$ cat config.mk
export PLATFORM = ihp-sg13g2
export DESIGN_NAME = mem_access_unit
export DESIGN_NICKNAME = d
export VERILOG_FILES = /design/src/rtl/mem_access_unit.sv
export SDC_FILE = /design/constraint.sdc
export NUM_CORES = 1
export LEC_CHECK = 0
export ABC_AREA = 1
export BUFFER_PORTS_ARGS = -buffer_cell sg13g2_buf_2
export CORE_MARGIN = 30
export CORE_UTILIZATION = 53
export CTS_BUF_LIST = sg13g2_buf_4 sg13g2_buf_8
export DETAILED_ROUTE_END_ITERATION = 7
export GPL_ROUTABILITY_DRIVEN = 0
export PLACE_DENSITY = 0.87
export SLEW_MARGIN = 0
export SYNTH_ARGS = -nofsm -noshare
export SYNTH_HDL_FRONTEND = slang
export SYNTH_SLANG_ARGS = --single-unit
$ cat constraint.sdc
create_clock -name clk -period 1.2 [get_ports clk]
set_clock_uncertainty 0.1 [all_clocks]
set_input_delay 0.12 -clock clk [delete_from_list [all_inputs] [get_ports clk]]
set_output_delay 0.12 -clock clk [all_outputs]
set_load 0.01 [all_outputs]
$ cat src/rtl/mem_access_unit.sv
// mem_access_unit: CPU-side load/store sequencer for a word-wide, big-endian RAM.
// Checks alignment, drives a mov/moc handshake with byte-lane enables, and
// sign/zero-extends sub-word load data. A bounded wait on moc aborts with err.
module mem_access_unit #(
  parameter int TIMEOUT = 15
) (
  input  logic        clk,
  input  logic        reset,
  input  logic        req,
  input  logic        rw,
  input  logic [1:0]  size,
  input  logic        signed_ld,
  input  logic [31:0] addr,
  input  logic [31:0] wdata,
  output logic        busy,
  output logic        done,
  output logic        err,
  output logic [31:0] rdata,
  output logic        mov,
  output logic        mem_rw,
  output logic [31:0] mem_addr,
  output logic [31:0] mem_wdata,
  output logic [3:0]  byte_en,
  input  logic        moc,
  input  logic [31:0] mem_rdata
);

  typedef enum logic [1:0] {S_IDLE, S_ACCESS, S_RELEASE} state_t;

  localparam int CW = (TIMEOUT > 1) ? $clog2(TIMEOUT) : 1;
  localparam logic [CW-1:0] CNT_LAST = CW'(TIMEOUT - 1);

  state_t        state_q, state_d;
  logic          busy_q, busy_d, done_q, done_d, err_q, err_d;
  logic          mov_q, mov_d, mem_rw_q, mem_rw_d;
  logic [31:0]   rdata_q, rdata_d, mem_addr_q, mem_addr_d, mem_wdata_q, mem_wdata_d;
  logic [3:0]    byte_en_q, byte_en_d;
  logic [1:0]    size_q, size_d, off_q, off_d;
  logic          sgn_q, sgn_d, to_q, to_d;
  logic [CW-1:0] cnt_q, cnt_d;

  logic          misaligned;
  logic [3:0]    lanes;
  logic [31:0]   wdata_rep, load_ext;
  logic [7:0]    ld_byte;
  logic [15:0]   ld_half;

  // Request decode: alignment check, big-endian lane mask, store-data replication.
  // NOTE: every signal gets a default before the case so no latch is inferred.
  always_comb begin
    misaligned = 1'b0;
    lanes      = 4'b1111;
    wdata_rep  = wdata;
    case (size)
      2'b00: begin
        lanes     = 4'b1000 >> addr[1:0];
        wdata_rep = {4{wdata[7:0]}};
      end
      2'b01: begin
        misaligned = addr[0];
        lanes      = addr[1] ? 4'b0011 : 4'b1100;
        wdata_rep  = {2{wdata[15:0]}};
      end
      2'b10:   misaligned = (addr[1:0] != 2'b00);
      default: misaligned = 1'b1;
    endcase
  end

  // Load extraction: pick the addressed lane(s) of the RAM word and extend.
  always_comb begin
    ld_byte  = mem_rdata[{~off_q, 3'b000} +: 8];
    ld_half  = off_q[1] ? mem_rdata[15:0] : mem_rdata[31:16];
    load_ext = mem_rdata;
    case (size_q)
      2'b00:   load_ext = {{24{sgn_q & ld_byte[7]}}, ld_byte};
      2'b01:   load_ext = {{16{sgn_q & ld_half[15]}}, ld_half};
      default: load_ext = mem_rdata;
    endcase
  end

  // Next-state and registered-output logic for the IDLE/ACCESS/RELEASE sequence.
  always_comb begin
    state_d     = state_q;
    busy_d      = busy_q;
    done_d      = 1'b0;
    err_d       = 1'b0;
    mov_d       = mov_q;
    mem_rw_d    = mem_rw_q;
    rdata_d     = rdata_q;
    mem_addr_d  = mem_addr_q;
    mem_wdata_d = mem_wdata_q;
    byte_en_d   = byte_en_q;
    size_d      = size_q;
    off_d       = off_q;
    sgn_d       = sgn_q;
    to_d        = to_q;
    cnt_d       = cnt_q;
    case (state_q)
      S_IDLE: begin
        if (req) begin
          if (misaligned) begin
            // Rejected requests complete immediately and never touch the RAM.
            done_d = 1'b1;
            err_d  = 1'b1;
          end else begin
            state_d     = S_ACCESS;
            busy_d      = 1'b1;
            mov_d       = 1'b1;
            mem_rw_d    = rw;
            mem_addr_d  = {addr[31:2], 2'b00};
            mem_wdata_d = wdata_rep;
            byte_en_d   = lanes;
            size_d      = size;
            off_d       = addr[1:0];
            sgn_d       = signed_ld;
            to_d        = 1'b0;
            cnt_d       = '0;
          end
        end
      end
      S_ACCESS: begin
        if (moc) begin
          if (mem_rw_q) rdata_d = load_ext;
          mov_d   = 1'b0;
          state_d = S_RELEASE;
        end else if (cnt_q == CNT_LAST) begin
          mov_d   = 1'b0;
          to_d    = 1'b1;
          state_d = S_RELEASE;
        end else begin
          cnt_d = cnt_q + 1'b1;
        end
      end
      S_RELEASE: begin
        // Wait for the RAM to withdraw moc so the next access starts clean.
        if (!moc) begin
          state_d = S_IDLE;
          busy_d  = 1'b0;
          done_d  = 1'b1;
          err_d   = to_q;
        end
      end
      default: state_d = S_IDLE;
    endcase
  end

  // State and output registers; reset aborts any transaction in flight.
  // NOTE: sequential state uses non-blocking assignments only.
  always_ff @(posedge clk or negedge reset) begin
    if (!reset) begin
      state_q     <= S_IDLE;
      busy_q      <= 1'b0;
      done_q      <= 1'b0;
      err_q       <= 1'b0;
      mov_q       <= 1'b0;
      mem_rw_q    <= 1'b1;
      rdata_q     <= '0;
      mem_addr_q  <= '0;
      mem_wdata_q <= '0;
      byte_en_q   <= '0;
      size_q      <= '0;
      off_q       <= '0;
      sgn_q       <= 1'b0;
      to_q        <= 1'b0;
      cnt_q       <= '0;
    end else begin
      state_q     <= state_d;
      busy_q      <= busy_d;
      done_q      <= done_d;
      err_q       <= err_d;
      mov_q       <= mov_d;
      mem_rw_q    <= mem_rw_d;
      rdata_q     <= rdata_d;
      mem_addr_q  <= mem_addr_d;
      mem_wdata_q <= mem_wdata_d;
      byte_en_q   <= byte_en_d;
      size_q      <= size_d;
      off_q       <= off_d;
      sgn_q       <= sgn_d;
      to_q        <= to_d;
      cnt_q       <= cnt_d;
    end
  end

  assign busy      = busy_q;
  assign done      = done_q;
  assign err       = err_q;
  assign rdata     = rdata_q;
  assign mov       = mov_q;
  assign mem_rw    = mem_rw_q;
  assign mem_addr  = mem_addr_q;
  assign mem_wdata = mem_wdata_q;
  assign byte_en   = byte_en_q;

endmodule

After elaboration in Yosys (flattened, before gate mapping):

Cells that the tools add are included.

* mux-type cells: 35
* $add $sub $neg: 1
* reductions and logical operators: 13
* equality and inequality tests: 13
* shifts and indexed selects: 2
* bitwise operators: 4

Operator list (number)
* 32-bit case mux with 2 select lines: 2
* 32-bit by 6-bit variable part select with 8-bit output: 1
* 4-bit two-way mux: 5
* 16-bit two-way mux: 1
* 4-bit case mux with 2 select lines: 2
* 1-bit two-way mux: 13
* 2-bit != test, second input constant: 6
* 4-bit AND reduction: 3
* 2-bit two-way mux: 5
* 1-bit case mux with 2 select lines: 5
* 5-bit AND reduction: 2
* 2-bit by 1-bit == test with 1-bit output, second input constant: 3
* 2-bit zero test: 3
* 2-bit case mux with 3 select lines: 1
* 3-bit AND reduction: 2
* 2-bit nonzero test: 3
* 4-bit by 1-bit adder with 4-bit output, second input constant: 1
* 2-bit == test, second input constant: 2
* 4-bit == test, second input constant: 1
* 4-bit by 2-bit >> shifter with 4-bit output, first input constant: 1
* 3-bit != test, second input constant: 1
* 1-bit case mux with 3 select lines: 1
* 1-bit AND: 2
* 2-bit inverter: 1
* 1-bit inverter: 1

* register bits after elaboration: 115
* output and inout port bits: 105

Depth between registers and ports, before layout:

Gate-level depths: netlist of the first run.

* word-level depth: 5
* gate-level depth with buffers: 10
* mapped depth without buffers: 9

Worst setup path before layout of the first run:

No wires, ideal clock.

* kind: flip-flop to flip-flop
* start: register off_q[0]
* end: register rdata_q[16] (netlist: rdata[16])
* buffers on the path: 2
* setup slack: 0.119 ns
* library setup time: 0.118 ns
* cell stages (with the launch flop): 9
* arrival time: 0.863 ns
* path through: dfrbpq_1 buf_8 nand2_1 o21ai_1 nor2_1 nor3_2 buf_8 nor3_2 nor2b_2

* cells in the longest elaborated chain, start to end: 4

RTL lines
* start: declaration: RTL line 38 `logic [1:0] size_q, size_d, off_q, off_d;`
* start signal: assignment: RTL line 162 `off_q <= '0;`
* start signal: assignment: RTL line 178 `off_q <= off_d;`
* 2-bit inverter: RTL line 71 `ld_byte = mem_rdata[{~off_q, 3'b000} +: 8];`
* 32-bit by 6-bit variable part select with 8-bit output: RTL line 71
* 1-bit AND: RTL line 75 `2'b00: load_ext = {{24{sgn_q & ld_byte[7]}}, ld_byte};`
* 32-bit case mux with 2 select lines: RTL line 74 `case (size_q)`
* end signal: assignment: RTL line 173 `rdata_q <= rdata_d;`
* end: declaration: RTL line 36 `logic [31:0] rdata_q, rdata_d, mem_addr_q, mem_addr_d, mem_wdata_q, mem_wdata_d;`

No other way between the ends.
A chain may end at the register's enable or synchronous reset.

Final worst setup path of the first run:

* start: input wdata[2]
* end: register mem_wdata_q[26] (netlist: mem_wdata[26])

* cells in the longest elaborated chain, start to end: 1

RTL lines
* start: declaration: RTL line 14 `input logic [31:0] wdata,`
* 32-bit case mux with 2 select lines: RTL line 54 `case (size)`
* end signal: assignment: RTL line 175 `mem_wdata_q <= mem_wdata_d;`
* end: declaration: RTL line 36

No other way between the ends.

==> reports/qor.yml, run 1 <==
outcome:
  status: "finished with violations"
  violations: "max-fanout violations, negative setup slack"
sta:
  fmax_ghz: 0.821
  holdWs_ns: 0.00686
  setup_viol: 1
  period_needed_ns: 1.22
  period_share_pct: 102
  rsz0062_at_grt: "true"
  tightest_slew_ns: 0.377
  slew_viol_final: 0
  finalHoldViolations: 0
  finalSetupTns_ns: -0.0183
  fanout_violations: 1
  setup_slack_ns: -0.0183
  slew-limit-headroom_pct: 84.9
setup_path:
  path_class: "primary input to flip-flop"
  cp-end-kind: "flip-flop"
  cp.required_ns: 1.28
  worst_setup_path_start_kind: "primary input"
  cp_data_arrival_time_ns: 1.30
  path_max_fanout: 2
clock_network:
  root_buffer: "buf_8"
  cts_max_level: 5
  cts_tree: "built"
  clock_path_buffers: 3
  clkSinkCount: 115
  cts_made_buffers: 49
  clkTransAtPathRegs_ns: 0.02
  insertion_delay_ns: 0.29
power:
  p_sw_share_pct: 25.5
  p_leak_nw: 404
  power_switching_mw: 4.19
  p_int_mw: 12.2
  p_clk_share_pct: 26.9
  pwr-share-comb_pct: 25.3
  seqPwrFrac_pct: 47.8
  irDropWorstVdd_v: 0.0130
  cellPowerDensity_mw_per_mm2: 1090
routing:
  wirelength_um: 32700
  drt_iter0_drc: 568
  dr_total_vias: 5899
  vias_per_cell: 5.95
  drc_errors: 0
  drtPass1Iterations: 5
  wire_per_inst_um: 33.0
  drtAntennaViolNets: 0
layout:
  layout_commonest_cell: "buf_2"
  area_delta_synth_final_pct: 46.0
  fillers: 664
  final-seq-area_mm2: 0.00564
  fin_area_mm2: 0.0151
  final_layout_size_suffix_gt1_share_pct: 35.0
  multi_input_comb_area_mm2: 0.00385
  final_cell_mix: "buf_2 (232), dfrbpq_1 (112), nand2_1 (91), o21ai_1 (81), inv_1 (75)"
  antenna_cells: 0
  finalNetCount: 1084
yosys:
  syn_area_mm2: 0.0103
  ys_warn_count: 1
  synth_seq_cells: 115
  avgSynthCellArea_um2: 17.3
  synth.distinct_cells: 25
  synth.yosys.seq_area_share_pct: 54.5
  synthCells: 596
floorplan:
  nWellTaps: 0
  die-height_um: 200
  initial_core_util_pct: 54.6
  core_mm2: 0.0189
  boundaryPins: 209
  dieArea_mm2: 0.0399
  num_rows: 36
  die_x_um: 200
global_routing:
  antenna_found_initial: 0
  grt_pass1_vias: 6026
  gr-usage-all-layers_pct: 10.7
  grt_overflow: 0
  grt_pass1_wl_um: 46700
  grt_max_degree: 17
placed_design:
  hpwl_um: 22200
  placed_cell_area_mm2: 0.0125
  io_buffer_count: 206
hold_path:
  min_path_type: "primary input to flip-flop"
job:
  drv_cap: 0
## final timing paths
path,start,end,slack [ns],cells after the start
max,wdata[2],mem_wdata[26],-0.02,7
min,wdata[24],mem_wdata[24],0.007,5
max reg2reg,state_q[0],rdata[21],0.02,10
min reg2reg,byte_en[2],byte_en[2],0.19,2
max in group asynchronous,reset,mem_wdata[27],0.56,3
min in group asynchronous,reset,rdata[27],0.07,2
## per-stage QoR
step	utilization, %	setup WS [ns]	total power, mW	instances
after floorplan	-	0.119	9.69	597
after global placement	65.9	0.0518	11.5	850
after detailed placement	66.0	-0.228	11.6	852
after CTS	79.1	0.00242	16.2	990
after global routing	79.7	-0.0591	17.1	991
final	79.7	-0.0183	16.4	991
## synthesized netlist by cell type
cell type	number	area [µm²]
nor2b_1	11	99.8
inv_4	1	10.9
nor3_2	12	196
nor2b_2	10	127
dfrbpq_1	115	5630
o21ai_1	81	735
inv_1	62	337
nand2_1	91	660
nor2_2	5	54.4
buf_8	10	236
buf_1	7	50.8
nand2_2	4	43.5
a22oi_1	14	152
nand3b_1	3	38.1
and3_1	1	12.7
inv_2	5	36.3
buf_2	6	54.4
tielo	1	7.26
mux2_1	47	853
nor2_1	31	225
nand3_1	4	36.3
buf_4	11	160
nand2b_1	19	172
a21oi_1	36	327
nor3_1	9	81.6
## kinds of logic after synthesis
kind of cell / synth area share, %
and+or+nand+nor: 16.9
AOI/OAI and AO/OA: 11.7
DFF: 54.5
buffers and inverters: 8.56
muxes: 8.25
other: 0.0702
## area by class of cell
type / count / area share, %
Clock inverter: 13 / 0.469
Clock buffer: 49 / 7.66
Inverter: 68 / 2.57
Multi-Input combinational cell: 378 / 25.5
Tie cell: 2 / 0.0961
Timing Repair Buffer: 366 / 26.3
Sequential cell: 115 / 37.4
## state kept, by name, summed over array words and instances, names as in the netlist
register,cells
busy,1
byte_en,4
cnt_q,4
done,1
err,1
mem_addr,30
mem_rw,1
mem_wdata,32
mov,1
off_q,2
rdata,32
sgn_q,1
size_q,2
state_q,2
to_q,1
## critical path, cell delays in order
cell,delay (ns)
dlygate4sd3_1,0.36
buf_2,0.08
nand2_1,0.06
nand2_1,0.10
a21oi_1,0.11
dlygate4sd3_1,0.40
o21ai_1,0.05
## repair_timing
| item | CTS | global route |
|---|---|---|
| hold buffers | 74 | 0 |
| pin swaps | 2 | 16 |
| endpoints found under the setup margin | 14 | 74 |
| setup buffers | 3 | 2 |
| cloned | 0 | 0 |
| resized for setup | 7 | 27 |
| endpoints found under the hold margin | 65 | 0 |
## power groups by stage
stage / Clock (mW) / Combinational, mW / Sequential [mW]
2_1_floorplan: 0 / 1.76 / 7.93
3_3_place_gp: 0 / 3.73 / 7.75
3_5_place_dp: 0 / 3.84 / 7.81
4_1_cts: 4.41 / 4.04 / 7.80
5_1_grt: 4.64 / 4.47 / 7.97
6_report: 4.43 / 4.16 / 7.85
## layer usage
metal   GRT usage [%]  wire [µm]
Metal5              0          0
Metal4           1.05       2230
Metal3           16.3      14000
Metal2           26.9      16400
(Power assumes the default switching activity.)
==> run 2: changes to the inputs <==
--- a/config.mk
+++ b/config.mk
@@ -15,2 +15,3 @@
 export PLACE_DENSITY = 0.87
+export RECOVER_POWER = 100
 export SLEW_MARGIN = 0
--- a/constraint.sdc
+++ b/constraint.sdc
@@ -4,2 +4,2 @@
 set_output_delay 0.12 -clock clk [all_outputs]
-set_load 0.01 [all_outputs]
+set_load 0.05 [all_outputs]
==> run 2 against run 1 <==
  * Clock-buffer cell count is the same
  * The run still ends with max-fanout violations, negative setup slack unresolved
  * Combinational power grew 45%
  * Routed wire length shrank 0.16%
==> reports/qor.yml, run 2 (synthesized netlist as in run 1, its figures left out) <==
sta:
  fanout_violations: 1  # unchanged
  period_needed_ns: 1.20  # -0.0175 ns
  setup_slack_ns: -0.000779  # +0.0175 ns
  fmax_ghz: 0.833  # +1.5%
  slew-limit-headroom_pct: 85.2  # +0.20 points
  slew_viol_final: 0  # unchanged
  finalSetupTns_ns: -0.000779  # +0.0175 ns
  finalHoldViolations: 0  # unchanged
  holdWs_ns: 0.0107  # +0.00380 ns
  rsz0062_at_grt: "true"
  tightest_slew_ns: 0.372  # -0.00512 ns
  setup_viol: 1  # unchanged
  period_share_pct: 100  # -1.5 points
routing:
  dr_total_vias: 5939  # +0.68%
  drtPass1Iterations: 6  # +1
  drt_iter0_drc: 502  # -12%
  wl_metal2_um: 16400  # -0.24%
  wl_metal3_um: 14100  # +0.30%
  wirelength_um: 32700  # -0.16%
  wire_per_inst_um: 33.0  # -0.16%
  vias_per_cell: 5.99  # +0.68%
  routed-wl-metal4_um: 2170  # -2.6%
  drc_errors: 0  # unchanged
  drtAntennaViolNets: 0  # unchanged
layout:
  final_cell_mix: "buf_2 (171), dfrbpq_1 (112), buf_1 (105), nand2_1 (91), o21ai_1 (81)"
  fillers: 702  # +5.7%
  final_layout_size_suffix_gt1_share_pct: 28.6  # -6.5 points
  finalNetCount: 1084  # unchanged
  final-seq-area_mm2: 0.00564  # unchanged
  layout_commonest_cell: "buf_2"
  fin_area_mm2: 0.0150  # -0.94%
  final_cells: 991  # unchanged
  area_delta_synth_final_pct: 44.6
  antenna_cells: 0  # unchanged
  multi_input_comb_area_mm2: 0.00385  # unchanged
clock_network:
  clkTransAtPathRegs_ns: 0.02  # about the same
  root_buffer: "buf_8"
  clkSinkCount: 115  # unchanged
  clock_path_buffers: 3  # unchanged
  cts_made_buffers: 49  # unchanged
  cts_max_level: 5  # unchanged
  insertion_delay_ns: 0.29  # about the same
  cts_tree: "built"
placed_design:
  dpl_worst_slack_ns: -0.228  # unchanged
  io_buffer_count: 206  # unchanged
  placed_cell_area_mm2: 0.0125  # unchanged
  hpwl_um: 22200  # unchanged
  dp_cells: 852  # unchanged
hold_path:
  min_to: "mem_wdata[24]"
  min_delay_path_depth: 5  # unchanged
  min_from: "wdata[24]"
  min_path_type: "primary input to flip-flop"
outcome:
  violations: "max-fanout violations, negative setup slack"
  status: "finished with violations"
floorplan:
  num_rows: 36  # unchanged
  nWellTaps: 0  # unchanged
  initial_core_util_pct: 54.6  # unchanged
  boundaryPins: 209  # unchanged
  die_x_um: 200  # unchanged
  dieArea_mm2: 0.0399  # unchanged
  die-height_um: 200  # unchanged
  core_mm2: 0.0189  # unchanged
setup_path:
  r2r_cells: 10  # unchanged
  rr_endpoint: "rdata[21]"
  cp_data_arrival_time_ns: 1.28  # -0.02 ns
  cp.required_ns: 1.28  # about the same
  r2r_start: "state_q[0]"
  worst_setup_path_start_kind: "primary input"
  path_class: "primary input to flip-flop"
  r2r_slack_ns: 0.02  # about the same
  cp-end-kind: "flip-flop"
  path_max_fanout: 2  # unchanged
power:
  cellPowerDensity_mw_per_mm2: 1220  # +12%
  irDropWorstVdd_v: 0.0144  # +10%
  p_leak_nw: 403  # -0.26%
global_routing:
  grt_pass1_wl_um: 46700  # unchanged
  grt_overflow: 0  # unchanged
  gr-usage-all-layers_pct: 10.7  # unchanged
  grt_pass1_vias: 6026  # unchanged
  grt_max_degree: 17  # unchanged
  antenna_found_initial: 0  # unchanged
job:
  drv_cap: 0  # unchanged
[run 2: changes by cell type in the layout (fill, tap and decap cells not counted)]
cell / delta
buf_1: +64
buf_8: -1
buf_4: -2
buf_2: -61
[run 2: what timing repair did]
item / 4_1_cts / 5_1_grt
pin swaps: 2 / 16
endpoints found under the setup margin: 14 / 74
endpoints found under the hold margin: 65 / 0
hold buffers: 74 / 0
setup buffers: 3 / 2
resized for setup: 7 / 27
[run 2: cell type report]
type                    count  area share, %
inverters                  68           2.60
flip-flops and latches    115           37.7
tie cells                   2         0.0971
clock buffers              49           7.73
repair buffers            366           25.6
multi-input cells         378           25.8
clock inverters            13          0.473
[run 2: worst max path at each step]
stage                     from            end  slack [ns]  cells past startpoint
finish                wdata[2]  mem_wdata[26]     -0.0008                      7
global route        state_q[0]   mem_wdata[6]       -0.06                      7
CTS                 state_q[0]       rdata[8]       0.002                     10
detailed placement  state_q[0]       rdata[1]       -0.23                     10
global placement    state_q[0]       rdata[8]        0.05                      9
floorplan             off_q[0]      rdata[16]        0.12                      8
[run 2: per-layer routing]
layer   vias up  GRT usage [%]  share of wire [%]
Metal1     2831              -                  -
Metal5        -              0                  0
Metal4        0           1.05                6.6
Metal3      330           16.3                 43
Metal2     2778           26.9                 50
[run 2: power by group]
part           internal [mW]  switching [mW]
Clock                   3.01            1.41
Combinational           1.89            4.14
Sequential              7.21           0.627
Total                   12.1            6.18
[run 2: worst max-delay path: stages]
cell and delay, ns:
dlygate4sd3_1 0.36, buf_2 0.09, nand2_1 0.06, nand2_1 0.10, a21oi_1 0.10, dlygate4sd3_1 0.40, o21ai_1 0.06
[run 2: stage by stage]
stage          util, %  power [mW]
2_1_floorplan        -        11.7
3_3_place_gp      65.9        13.5
6_report          79.0        18.3
5_1_grt           79.0        18.9
4_1_cts           79.1        18.3
3_5_place_dp      66.0        13.7
